**src/rtl/data_cache_controller.sv**
```systemverilog
// Direct-mapped, write-back, write-allocate controller for the data-cache arrays and the word-serial memory port.
// Define DCACHE_PERF_COUNTERS_EN to add the saturating hit_count_o / miss_count_o outputs.
module data_cache_controller #(
    parameter int CACHE_SIZE = 8192,
    parameter int BLOCK_SIZE = 16,
    localparam int WORDS  = BLOCK_SIZE / 4,
    localparam int INDEX  = $clog2(CACHE_SIZE / BLOCK_SIZE),
    localparam int OFFSET = $clog2(WORDS),
    localparam int TAG    = 30 - INDEX - OFFSET
) (
    input  logic           clk_i,
    input  logic           rst_i,
    input  logic           cpu_read_i,
    input  logic           cpu_write_i,
    input  logic [31:0]    cpu_address_i,
    input  logic [3:0]     cpu_byte_write_i,
    input  logic [31:0]    cpu_data_i,
    output logic           cpu_ready_o,
    output logic           cpu_done_o,
    output logic [31:0]    cpu_data_o,
    output logic [31:0]    cache_rw_address_o,
    output logic [31:0]    cache_read_address_o,
    // enable vectors are {tag, valid, dirty, data}; cache_read_o[7:4] is port 1; status is {valid, dirty}
    output logic [3:0]     cache_write_o,
    output logic [3:0]     cache_byte_write_o,
    output logic [31:0]    cache_write_data_o,
    output logic [1:0]     cache_status_o,
    output logic [7:0]     cache_read_o,
    input  logic [31:0]    cache_read_data_i,
    input  logic [TAG-1:0] cache_read_tag_i,
    input  logic [1:0]     cache_dirty_i,
    input  logic [1:0]     cache_hit_i,
    output logic [31:0]    mem_address_o,
    output logic           mem_read_o,
    output logic           mem_write_o,
    output logic [31:0]    mem_data_o,
    input  logic [31:0]    mem_data_i,
    input  logic           mem_valid_i,
    input  logic           mem_done_i
`ifdef DCACHE_PERF_COUNTERS_EN
    ,
    output logic [31:0]    hit_count_o,
    output logic [31:0]    miss_count_o
`endif
);

    localparam int EN_DATA  = 0;
    localparam int EN_DIRTY = 1;
    localparam int EN_VALID = 2;
    localparam int EN_TAG   = 3;

    typedef enum logic [2:0] {INIT, IDLE, COMPARE, WB_READ, WB_SEND, ALLOC, REPLAY} state_t;

    state_t            state;
    logic [INDEX-1:0]  init_index;
    logic [OFFSET-1:0] word;
    logic [31:2]       req_addr;
    logic [3:0]        req_be;
    logic [31:0]       req_data;
    logic              req_write;
    logic              first_compare;
    logic [TAG-1:0]    victim_tag;
    logic [31:0]       wb_data;
    logic              wb_held;

    logic [TAG-1:0]    req_tag;
    logic [INDEX-1:0]  req_index;
    logic              cpu_req;
    logic              hit;
    logic              last_word;
    logic              unused_ok;

    assign req_tag   = req_addr[31 -: TAG];
    assign req_index = req_addr[2+OFFSET +: INDEX];
    assign cpu_req   = cpu_read_i | cpu_write_i;
    assign hit       = cache_hit_i[1];
    assign last_word = (word == OFFSET'(WORDS - 1));
    assign unused_ok = ^{cpu_address_i[1:0], cache_dirty_i[0], cache_hit_i[0]};

    // The arrays answer one cycle after a read is issued, so array and memory
    // strobes are decoded from the state to meet the one-cycle hit latency.
    always_comb begin
        cpu_ready_o          = 1'b0;
        cpu_done_o           = 1'b0;
        cpu_data_o           = '0;
        cache_rw_address_o   = '0;
        cache_read_address_o = '0;
        cache_write_o        = '0;
        cache_byte_write_o   = '0;
        cache_write_data_o   = '0;
        cache_status_o       = '0;
        cache_read_o         = '0;
        mem_address_o        = '0;
        mem_read_o           = 1'b0;
        mem_write_o          = 1'b0;
        mem_data_o           = '0;
        if (!rst_i) begin
            case (state)
                INIT: begin
                    cache_write_o[EN_VALID] = 1'b1;
                    cache_write_o[EN_DIRTY] = 1'b1;
                    cache_rw_address_o      = {{TAG{1'b0}}, init_index, {OFFSET{1'b0}}, 2'b00};
                end
                IDLE: begin
                    cpu_ready_o = 1'b1;
                    if (cpu_req) begin
                        cache_read_o[7:4]    = 4'hF;
                        cache_read_address_o = {cpu_address_i[31:2], 2'b00};
                    end
                end
                COMPARE: begin
                    if (hit) begin
                        cpu_done_o = 1'b1;
                        if (req_write) begin
                            cache_write_o[EN_DATA]  = 1'b1;
                            cache_write_o[EN_DIRTY] = 1'b1;
                            cache_byte_write_o      = req_be;
                            cache_write_data_o      = req_data;
                            cache_status_o          = 2'b11;
                            cache_rw_address_o      = {req_addr, 2'b00};
                        end else begin
                            cpu_data_o = cache_read_data_i;
                        end
                    end
                end
                WB_READ: begin
                    cache_read_o[4+EN_DATA] = 1'b1;
                    cache_read_address_o    = {victim_tag, req_index, word, 2'b00};
                end
                WB_SEND: begin
                    mem_write_o   = 1'b1;
                    mem_address_o = {victim_tag, req_index, word, 2'b00};
                    mem_data_o    = wb_held ? wb_data : cache_read_data_i;
                end
                ALLOC: begin
                    mem_read_o    = 1'b1;
                    mem_address_o = {req_tag, req_index, word, 2'b00};
                    if (mem_valid_i) begin
                        cache_write_o[EN_DATA] = 1'b1;
                        cache_byte_write_o     = 4'hF;
                        cache_write_data_o     = mem_data_i;
                        cache_rw_address_o     = {req_tag, req_index, word, 2'b00};
                        if (last_word) begin
                            cache_write_o[EN_TAG]   = 1'b1;
                            cache_write_o[EN_VALID] = 1'b1;
                            cache_write_o[EN_DIRTY] = 1'b1;
                            cache_status_o          = 2'b10;
                        end
                    end
                end
                REPLAY: begin
                    cache_read_o[7:4]    = 4'hF;
                    cache_read_address_o = {req_addr, 2'b00};
                end
                default: ;
            endcase
        end
    end

    // The victim word is captured on its first send cycle so the memory sees
    // stable data however long the write acknowledge takes.
    always_ff @(posedge clk_i) begin
        if (rst_i) begin
            state         <= INIT;
            init_index    <= '0;
            word          <= '0;
            req_addr      <= '0;
            req_be        <= '0;
            req_data      <= '0;
            req_write     <= 1'b0;
            first_compare <= 1'b0;
            victim_tag    <= '0;
            wb_data       <= '0;
            wb_held       <= 1'b0;
        end else begin
            case (state)
                INIT: begin
                    init_index <= init_index + INDEX'(1);
                    if (init_index == '1) state <= IDLE;
                end
                IDLE: begin
                    if (cpu_req) begin
                        req_addr      <= cpu_address_i[31:2];
                        req_be        <= cpu_byte_write_i;
                        req_data      <= cpu_data_i;
                        req_write     <= cpu_write_i;
                        first_compare <= 1'b1;
                        state         <= COMPARE;
                    end
                end
                COMPARE: begin
                    first_compare <= 1'b0;
                    if (hit) begin
                        state <= IDLE;
                    end else if (cache_dirty_i[1]) begin
                        victim_tag <= cache_read_tag_i;
                        state      <= WB_READ;
                    end else begin
                        state <= ALLOC;
                    end
                end
                WB_READ: begin
                    wb_held <= 1'b0;
                    state   <= WB_SEND;
                end
                WB_SEND: begin
                    if (!wb_held) begin
                        wb_held <= 1'b1;
                        wb_data <= cache_read_data_i;
                    end
                    if (mem_done_i) begin
                        word  <= word + OFFSET'(1);
                        state <= last_word ? ALLOC : WB_READ;
                    end
                end
                ALLOC: begin
                    if (mem_valid_i) begin
                        word <= word + OFFSET'(1);
                        if (last_word) state <= REPLAY;
                    end
                end
                REPLAY: state <= COMPARE;
                default: state <= INIT;
            endcase
        end
    end

`ifdef DCACHE_PERF_COUNTERS_EN
    // Only the first lookup of a request counts; the post-refill replay does not.
    always_ff @(posedge clk_i) begin
        if (rst_i) begin
            hit_count_o  <= '0;
            miss_count_o <= '0;
        end else if (state == COMPARE && first_compare) begin
            if (hit) begin
                if (hit_count_o != '1) hit_count_o <= hit_count_o + 32'd1;
            end else begin
                if (miss_count_o != '1) miss_count_o <= miss_count_o + 32'd1;
            end
        end
    end
`endif

endmodule

```
**config.mk**
```make
export PLATFORM = asap7
export DESIGN_NAME = data_cache_controller
export DESIGN_NICKNAME = d
export VERILOG_FILES = /design/src/rtl/data_cache_controller.sv
export SDC_FILE = /design/constraint.sdc
export NUM_CORES = 1
export LEC_CHECK = 0
export ABC_AREA = 1
export ABC_CLOCK_PERIOD_IN_PS = 295
export BUFFER_PORTS_ARGS = -buffer_cell BUFx2_ASAP7_75t_R
export CAP_MARGIN = 15
export CORE_MARGIN = 0.5
export CORE_UTILIZATION = 25
export CORNER = TC
export CTS_CLUSTER_DIAMETER = 10
export DETAILED_ROUTE_END_ITERATION = 10
export MAX_ROUTING_LAYER = M5
export PLACE_DENSITY_LB_ADDON = 0.08
export RECOVER_POWER = 100
export SYNTH_ARGS = -nofsm -noshare
export SYNTH_HDL_FRONTEND = slang
export SYNTH_SLANG_ARGS = --single-unit
```
**constraint.sdc**
```tcl
# times in ps, capacitances in fF
create_clock -name clk_i -period 295 [get_ports clk_i]
set_input_delay 59 -clock clk_i [delete_from_list [all_inputs] [get_ports clk_i]]
set_output_delay 59 -clock clk_i [all_outputs]
set_load 0.5 [all_outputs]
```
Word-level counts from Yosys, hierarchy flattened --
Cells that the tools add are included.
Word-level totals: bits in latches 0, input bits 161, logic and storage cells 101, memory bits (read-only) 0, memories 0, register bits after elaboration 133, RAM bits 0, output and inout port bits 214
Cells by class: order comparisons 0, bitwise operators 2, shift-type cells 0, multipliers 0, muxes and demuxes 66, reduce and logical (&&, ||, !) cells 8, divide/modulo/power cells 0, equality and inequality tests 13, $add $sub $neg 2
Operators with widths (count):
- $mux 32 | 18
- $pmux 32 s3 | 2
- $pmux 32 s2 | 2
- $mux 4 | 8
- $mux 3 | 9
- $pmux 3 s7 | 1
- $mux 2 | 7
- $mux 1 | 10
- $ne 2x2->1 const B | 5
- $add 9x1->9 const B | 1
- $eq 3x3->1 const B | 3
- $eq 9x9->1 const B | 1
- $pmux 1 s2 | 4
- $pmux 2 s2 | 2
- $pmux 4 s2 | 1
- $eq 3x2->1 const B | 2
- $pmux 3 s2 | 1
- $reduce_and 3->1 | 2
- $reduce_and 5->1 | 1
- $reduce_bool 2->1 | 2
- $eq 3x1->1 const B | 1
- $logic_not 3->1 | 1
- $pmux 1 s3 | 1
- $add 2x1->2 const B | 1
- 5 further kinds | 5

Depth between registers and ports, before layout --
Gate-level depths: netlist of the first run.
depth after elaboration 5, mapped depth 9, mapped depth without buffers 7

Worst setup path after synthesis of the first run --
OpenSTA, ideal clock, no wires.
path kind register to output, from register state[1], to output cache_rw_address_o[13], setup slack -16.8 ps, path buffers 3, arrival 252.8 ps, data required time 236.0 ps, stages on the path, launching flop included 10, cell sequence DFFHQNx1 BUFx6f INVx3 AND3x4 AND3x1 BUFx3 NAND2x2 NAND2x2 BUFx3 AND2x2
Between the ends: word-level cells in the longest chain between the ends 3, elaborated cells between the ends (all ways) 5, those cells by class eq/ne: 2; mux: 2; reduce/logical: 1
Ends and longest elaborated chain:
- from (decl) | RTL line 54 | state_t state;
- from (signal assigned) | RTL line 213 | state <= last_word ? ALLOC : WB_READ;
- $eq 3x3->1 (tied with other cells) | RTL line 98 | case (state)
- $pmux 32 s3 (*) | RTL line 98
- $mux 32 (*) | RTL line 97 | if (!rst_i) begin
- to (decl) | RTL line 21 | output logic [31:0] cache_rw_address_o,
Every way passes the cells marked *; elsewhere a longest branch is shown, timed or not.

Final worst setup path of the first run --
from input rst_i, to output cache_rw_address_o[5]
Between the ends: word-level cells in the longest chain between the ends 1
Ends and longest elaborated chain:
- from (decl) | RTL line 12 | input logic rst_i,
- $mux 32 | RTL line 97
Every way passes these cells.

==> impl_metrics.json, run 1 <==
{
  "timing.rr.start": "state[0]",
  "avgSynthCellArea_um2": 0.115,
  "m3_usage": 0.176,
  "p_sw_uw": 312,
  "final_layout_size_suffix_gt1_frac": 0.487,
  "cp-endpoint": "cache_rw_address_o[5]",
  "period_minus_slack_ps": 399,
  "die-height_um": 23.0,
  "clk_pin_slew_ps": 12,
  "ant_nets": 0,
  "yosysSeqAreaShare": 0.320,
  "syn_inst": 1051,
  "numCtsBuffers": 17,
  "drt_iter0_markers": 148,
  "ys_ff_latch": 133,
  "critical_path_peak_fanout": 94,
  "critPathLaunchType": "input port",
  "vias": 11100,
  "arrival_ps": 340,
  "wire_per_inst_um": 2.46,
  "vias_per_cell": 6.56,
  "pwr_density_cell_nw_per_um2": 7430,
  "remaining_drc_errors": 0,
  "ioPinCount": 375,
  "holdCritPathClass": "input port to flop",
  "htree_levels": 4,
  "dp_hpwl_um": 2830,
  "area_delta_synth_final_pct": 54.0,
  "p_total_mw": 1.39,
  "grt_use_m2": 0.208,
  "period_share": 1.35,
  "timing.fmax_mhz": 2510,
  "pwr-share-comb": 0.069,
  "cts_max_path_buffers": 2,
  "worstMarginPinSlew_ps": 394,
  "layout_setup_ws_ps": -104,
  "die_area_um2": 529,
  "coreArea_um2": 479,
  "firstDrtPassIters": 4,
  "cts_tree": "done",
  "end_kind": "output pin",
  "relSlewSlack": -0.230,
  "stdcell_area_um2": 186,
  "routed_wl_um": 4160,
  "cp.required_ps": 236,
  "nets": 1675,
  "grt_pass1_wl_um": 6000,
  "rows": 81,
  "intPower_mw": 1.07,
  "cap_violations": 0,
  "initial_core_util": 0.252,
  "cts-root-buf": "BUFx8",
  "clkPwrFrac": 0.540,
  "startpoint": "rst_i",
  "violations": "max-slew violations, negative setup slack",
  "crit_type": "input port to output pin",
  "power_frac_seq": 0.390,
  "ys.warnings.count": 1,
  "use_m4": 0.0407,
  "sw_frac_of_total": 0.225,
  "grt_start_max_net_pins": 95,
  "gp_congestion": 0.597,
  "setup_violations": 301,
  "first_global_vias": 10500,
  "grt_overflow": 0,
  "die_w_um": 23.0,
  "tns_ps": -19816,
  "place_area_um2": 157,
  "finClkSkew_ps": 6.06,
  "rr_worst_depth": 11,
  "synth_cell_types": 28,
  "slew_violations": 36,
  "grt_util_all_layers": 0.122,
  "antenna_cells": 0,
  "top_usage_layer": "M2",
  "status": "finished with violations",
  "timing.final.hold_violations": 0,
  "synth_area_um2": 121,
  "reg2reg_setup_slack_ps": -32,
  "rsz0062_at_grt": "true",
  "p_leak_nw": 247,
  "clock-sinks": 133,
  "pre_cts_slack_ps": -23.7,
  "ir_worst_vdd_uv": 5600,
  "clock_latency_ps": 81,
  "io_buffers": 360,
  "r2r-end": "wb_data[26]"
}
[per-layer routing]
metal / wire [um] / vias to the layer above
M4: 298 / 229
M5: 210 / 0
M3: 1920 / 582
M2: 1730 / 5912
M7: 0 / -
M6: 0 / 0
M1: - / 4358
[logic make-up after synthesis]
family,after synthesis,share of synthesized area
AO/OA/AOI/OAI,331,0.309
AND/OR/NAND/NOR,323,0.246
buffers and inverters,263,0.124
flip-flops,133,0.320
other,1,0.000361
[worst min path at each step]
| stage | startpoint | endpoint | slack [ps] | cells past startpoint |
|---|---|---|---|---|
| after global routing | cpu_data_i[4] | req_data[4] | 3 | 2 |
| after CTS | cpu_data_i[9] | req_data[9] | 4 | 2 |
| after floorplan | init_index[1] | init_index[1] | 62 | 1 |
| after global placement | init_index[1] | init_index[1] | 65 | 1 |
| after detailed placement | init_index[1] | init_index[1] | 65 | 1 |
| final | cpu_address_i[10] | req_addr[10] | 9 | 3 |
[what timing repair did]
item,4_1_cts,5_1_grt
hold endpoints to repair,5,0
hold buffers,5,0
pin swaps,47,50
setup buffers,28,12
gates cloned,18,10
setup endpoints to repair,266,312
resized for setup,306,110
[state kept, by name (all words and copies together), names as in the netlist]
name        flops
req_data       32
wb_data        32
state           3
init_index      9
wb_held         1
req_write       1
victim_tag     19
word            2
req_addr       30
req_be          4
[cells in the final DEF, fill, tap and decap left out, types with 2 or more instances in the layout]
master and n:
AO21x1 83, BUFx12f 29, TIELOx1 10, OAI22x1 34, AND2x4 50, BUFx10 4
INVx1 153, AOI21x1 103, BUFx6f 92, AND3x1 68, BUFx4f 16, AND2x2 9
INVx2 5, BUFx24 2, NOR2x2 8, BUFx2 215, OR3x1 5, NAND2x1 89
INVx4 2, BUFx16f 18, NOR2x1 54, OA211x2 33, OAI21x1 5, AOI211x1 2
INVx3 7, BUFx4 3, NAND3x2 2, AOI22x1 21, AND3x4 4, DFFHQNx1 132
OA21x2 31, NAND2x2 26, BUFx3 182, NOR3x1 5, AO32x1 19
[cells in the mapped netlist]
cell type	count	area, um2
OA211x2	33	3.85
OR3x1	5	0.437
NAND2x1	111	9.71
INVx2	3	0.175
AOI211x1	2	0.350
INVx3	2	0.146
AND2x2	51	4.46
TIELOx1	1	0.0437
NAND2x2	4	0.583
NOR3x1	6	0.962
AO21x1	83	7.26
BUFx3	13	1.14
AO32x1	19	2.22
AND3x4	1	0.204
OA21x2	31	3.16
OAI21x1	5	0.583
AOI21x1	103	12.0
NAND3x1	3	0.481
OAI22x1	34	4.96
AND2x4	9	1.31
BUFx2	83	6.05
AOI22x1	21	3.06
DFFHQNx1	133	38.8
AND3x1	71	6.21
INVx1	158	6.91
BUFx6f	3	0.437
BUFx4f	1	0.117
NOR2x1	62	5.42
[through the flow]
| stage | std cells | util | hold WS (ps) |
|---|---|---|---|
| 2_1_floorplan | 1060 | - | 62.5 |
| 3_3_place_gp | 1587 | 0.327 | 65.0 |
| 3_5_place_dp | 1587 | 0.327 | 65.4 |
| 4_1_cts | 1669 | 0.376 | 3.56 |
| 5_1_grt | 1689 | 0.389 | 2.85 |
| 6_report | 1689 | 0.389 | 9.08 |
[power by group through the flow]
stage          logic (mW)  clock network (mW)  registers [mW]
6_report           0.0962               0.749           0.541
5_1_grt             0.102               0.783           0.539
4_1_cts            0.0933               0.761           0.540
3_5_place_dp       0.0874                   0           0.555
3_3_place_gp       0.0873                   0           0.555
2_1_floorplan      0.0422                   0           0.555
[final cells by class]
class	instances	area (um2)
clock inverters	5	0.365
clock buffers	27	6.88
multi-input cells	654	72.2
well taps	162	4.72
fillers	2527	293
repair buffers	535	55.5
tie cells	10	0.437
inverters	163	7.41
flip-flops and latches	133	38.8
[critical path, cell delays in order]
cell and delay (ps):
BUFx4 24, BUFx3 22, BUFx10 35, AOI21x1 57
BUFx3 30
Power figures use the tool's default switching activity.
==> run 2: changes to the inputs <==
ABC_CLOCK_PERIOD_IN_PS = 320   (was 295)
clock period = 320 ps   (was 295 ps; I/O delays follow)
==> run 2 against run 1 <==
  * The flow finishes with violations (negative setup slack)
  * Clock skew increased by 0.89 ps
  * Global-route usage down 0.35 points
  * Via count down 1.3%
  * Wire length fell by 4.4%
  * Die area stayed put
  * Final cell count fell by 2.0%
  * First-iteration DRC count is 1.4% lower
  * Critical path depth is 3 higher
  * Sequential cell count did not move
  * Largest cell class unchanged
==> impl_metrics.json, run 2 (synthesis results as in run 1) <==
{
  "layout_setup_ws_ps": -78.0,
  "setup_violations": 205,
  "initial_core_util": 0.252,
  "clock_latency_ps": 83,
  "drt_iter0_markers": 146,
  "final_common_cell": "BUFx2",
  "dp_hpwl_um": 2790,
  "ioPinCount": 375,
  "vias_per_cell": 6.61,
  "numCtsBuffers": 17,
  "cp.required_ps": 256,
  "reg2reg_setup_slack_ps": -1,
  "end_kind": "output pin",
  "die_w_um": 23.0,
  "gp_congestion": 0.611,
  "min_path_cells": 2,
  "timing.fmax_mhz": 2510,
  "hold_end": "req_be[2]",
  "cts_max_path_buffers": 2,
  "critPathSlowestCell": "DFFHQNx2",
  "grt_pass1_wl_um": 5840,
  "timing.rr.start": "state[2]",
  "pwr_density_cell_nw_per_um2": 7630,
  "cp_top_family": "buffers and inverters",
  "slowest_delay_ps": 73,
  "firstDrtPassIters": 2,
  "nets": 1641,
  "rr_worst_depth": 9,
  "htree_levels": 4,
  "layout_common_cells": "BUFx2, INVx1, BUFx3",
  "coreArea_um2": 479,
  "hp-start": "cpu_byte_write_i[2]",
  "critPathLaunchType": "flop",
  "routed_wl_um": 3980,
  "die-height_um": 23.0,
  "period_minus_slack_ps": 398,
  "remaining_drc_errors": 0,
  "ant_nets": 0,
  "largestRegisters": "req_data: 32 flops, wb_data: 32 flops, req_addr: 30 flops",
  "slew_violations": 0,
  "first_global_vias": 10300,
  "grt_util_all_layers": 0.118,
  "wire_per_inst_um": 2.41,
  "crit_type": "flop to output pin",
  "r2r-end": "req_addr[28]",
  "tns_ps": -12543,
  "ir_worst_vdd_uv": 5630,
  "holdCritPathClass": "input port to flop",
  "status": "finished with violations",
  "final_layout_size_suffix_gt1_frac": 0.472,
  "violations": "negative setup slack",
  "timing.final.hold_violations": 0,
  "die_area_um2": 529,
  "grt_start_max_net_pins": 83,
  "grt_overflow": 0,
  "finClkSkew_ps": 6.94,
  "p_total_mw": 1.36,
  "cp_cell_sequence": "BUFx6f -> NAND3x2 -> NOR2x2 -> BUFx12f -> INVx5 -> AND3x4 -> NOR2x1 -> BUFx3",
  "io_buffers": 360,
  "hold_slack_ps": 6.76,
  "worstMarginPinSlew_ps": 276,
  "vias": 10900,
  "cap_violations": 0,
  "clock-sinks": 133,
  "rows": 81,
  "area_delta_synth_final_pct": 47.3,
  "antenna_cells": 0,
  "relSlewSlack": 0.138,
  "p_leak_nw": 223,
  "period_share": 1.24,
  "critical_path_peak_fanout": 8,
  "rsz0062_at_grt": "true",
  "cts_tree": "done",
  "arrival_ps": 334,
  "cts-root-buf": "BUFx8",
  "clk_pin_slew_ps": 13,
  "crit_buf_inv": 4
}
[run 2: changes by cell type in the layout (fill, tap and decap cells not counted), sizes merged]
cell,previous run,this run
BUF,562,528
INV,168,167
NOR2,62,63
[run 2: worst reg2reg max path, stage by stage, from the launching register on]
cell	delay, ps
DFFHQNx2	73
BUFx6f	28
NAND3x2	19
NOR2x2	27
BUFx12f	31
INVx5	10
BUFx3	32
BUFx6f	38
NAND2x1	25
AOI21x1	14
[run 2: worst max path at each step]
| stage | slack (ps) | from | cells after the start | to |
|---|---|---|---|---|
| 2_1_floorplan | 3 | state[1] | 9 | cache_rw_address_o[13] |
| 3_3_place_gp | -4 | state[2] | 7 | cache_write_data_o[17] |
| 3_5_place_dp | -7 | state[2] | 7 | cache_write_data_o[18] |
| 4_1_cts | -81 | state[1] | 8 | cache_write_data_o[18] |
| 5_1_grt | -92 | state[2] | 8 | cache_read_o[4] |
| 6_report | -78 | state[2] | 8 | cache_read_o[4] |
[run 2: area by class of cell]
class | instances | area, um2
fill | 2524 | 301
multi-input combinational | 655 | 70.8
timing repair buffer | 500 | 47.8
sequential | 133 | 38.8
clock buffer | 28 | 7.90
inverter | 163 | 7.42
tap | 162 | 4.72
tie | 10 | 0.437
clock inverter | 4 | 0.408
[run 2: power by group]
part	switching [mW]	internal, mW	total (mW)
sequential	0.000790	0.497	0.498
clock	0.251	0.528	0.779
combinational	0.0434	0.0394	0.0830
[run 2: per-stage QoR]
| stage | setup WS, ps | util | cells | area (um2) |
|---|---|---|---|---|
| final | -78.0 | 0.372 | 1655 | 178 |
| after global routing | -91.8 | 0.372 | 1655 | 178 |
| after CTS | -80.7 | 0.364 | 1642 | 174 |
| after detailed placement | -6.91 | 0.322 | 1573 | 154 |
| after global placement | -4.20 | 0.322 | 1573 | 154 |
| after floorplan | 3.16 | - | 1060 | 121 |
[run 2: what timing repair did]
item / CTS / global route
pin swaps: 40 / 24
setup buffers: 26 / 11
gates resized for setup: 216 / 75
hold endpoints to repair: 0 / 1
endpoints found under the setup margin: 213 / 215
gates cloned: 13 / 5
hold buffers: 0 / 1
[run 2: per-layer routing]
metal	track usage	vias to the layer above	routed length, um
M2	0.210	5816	1710
M5	0.0389	0	220
M3	0.167	590	1780
M7	-	-	0
M6	-	0	0
M1	-	4291	-
M4	0.0316	235	269
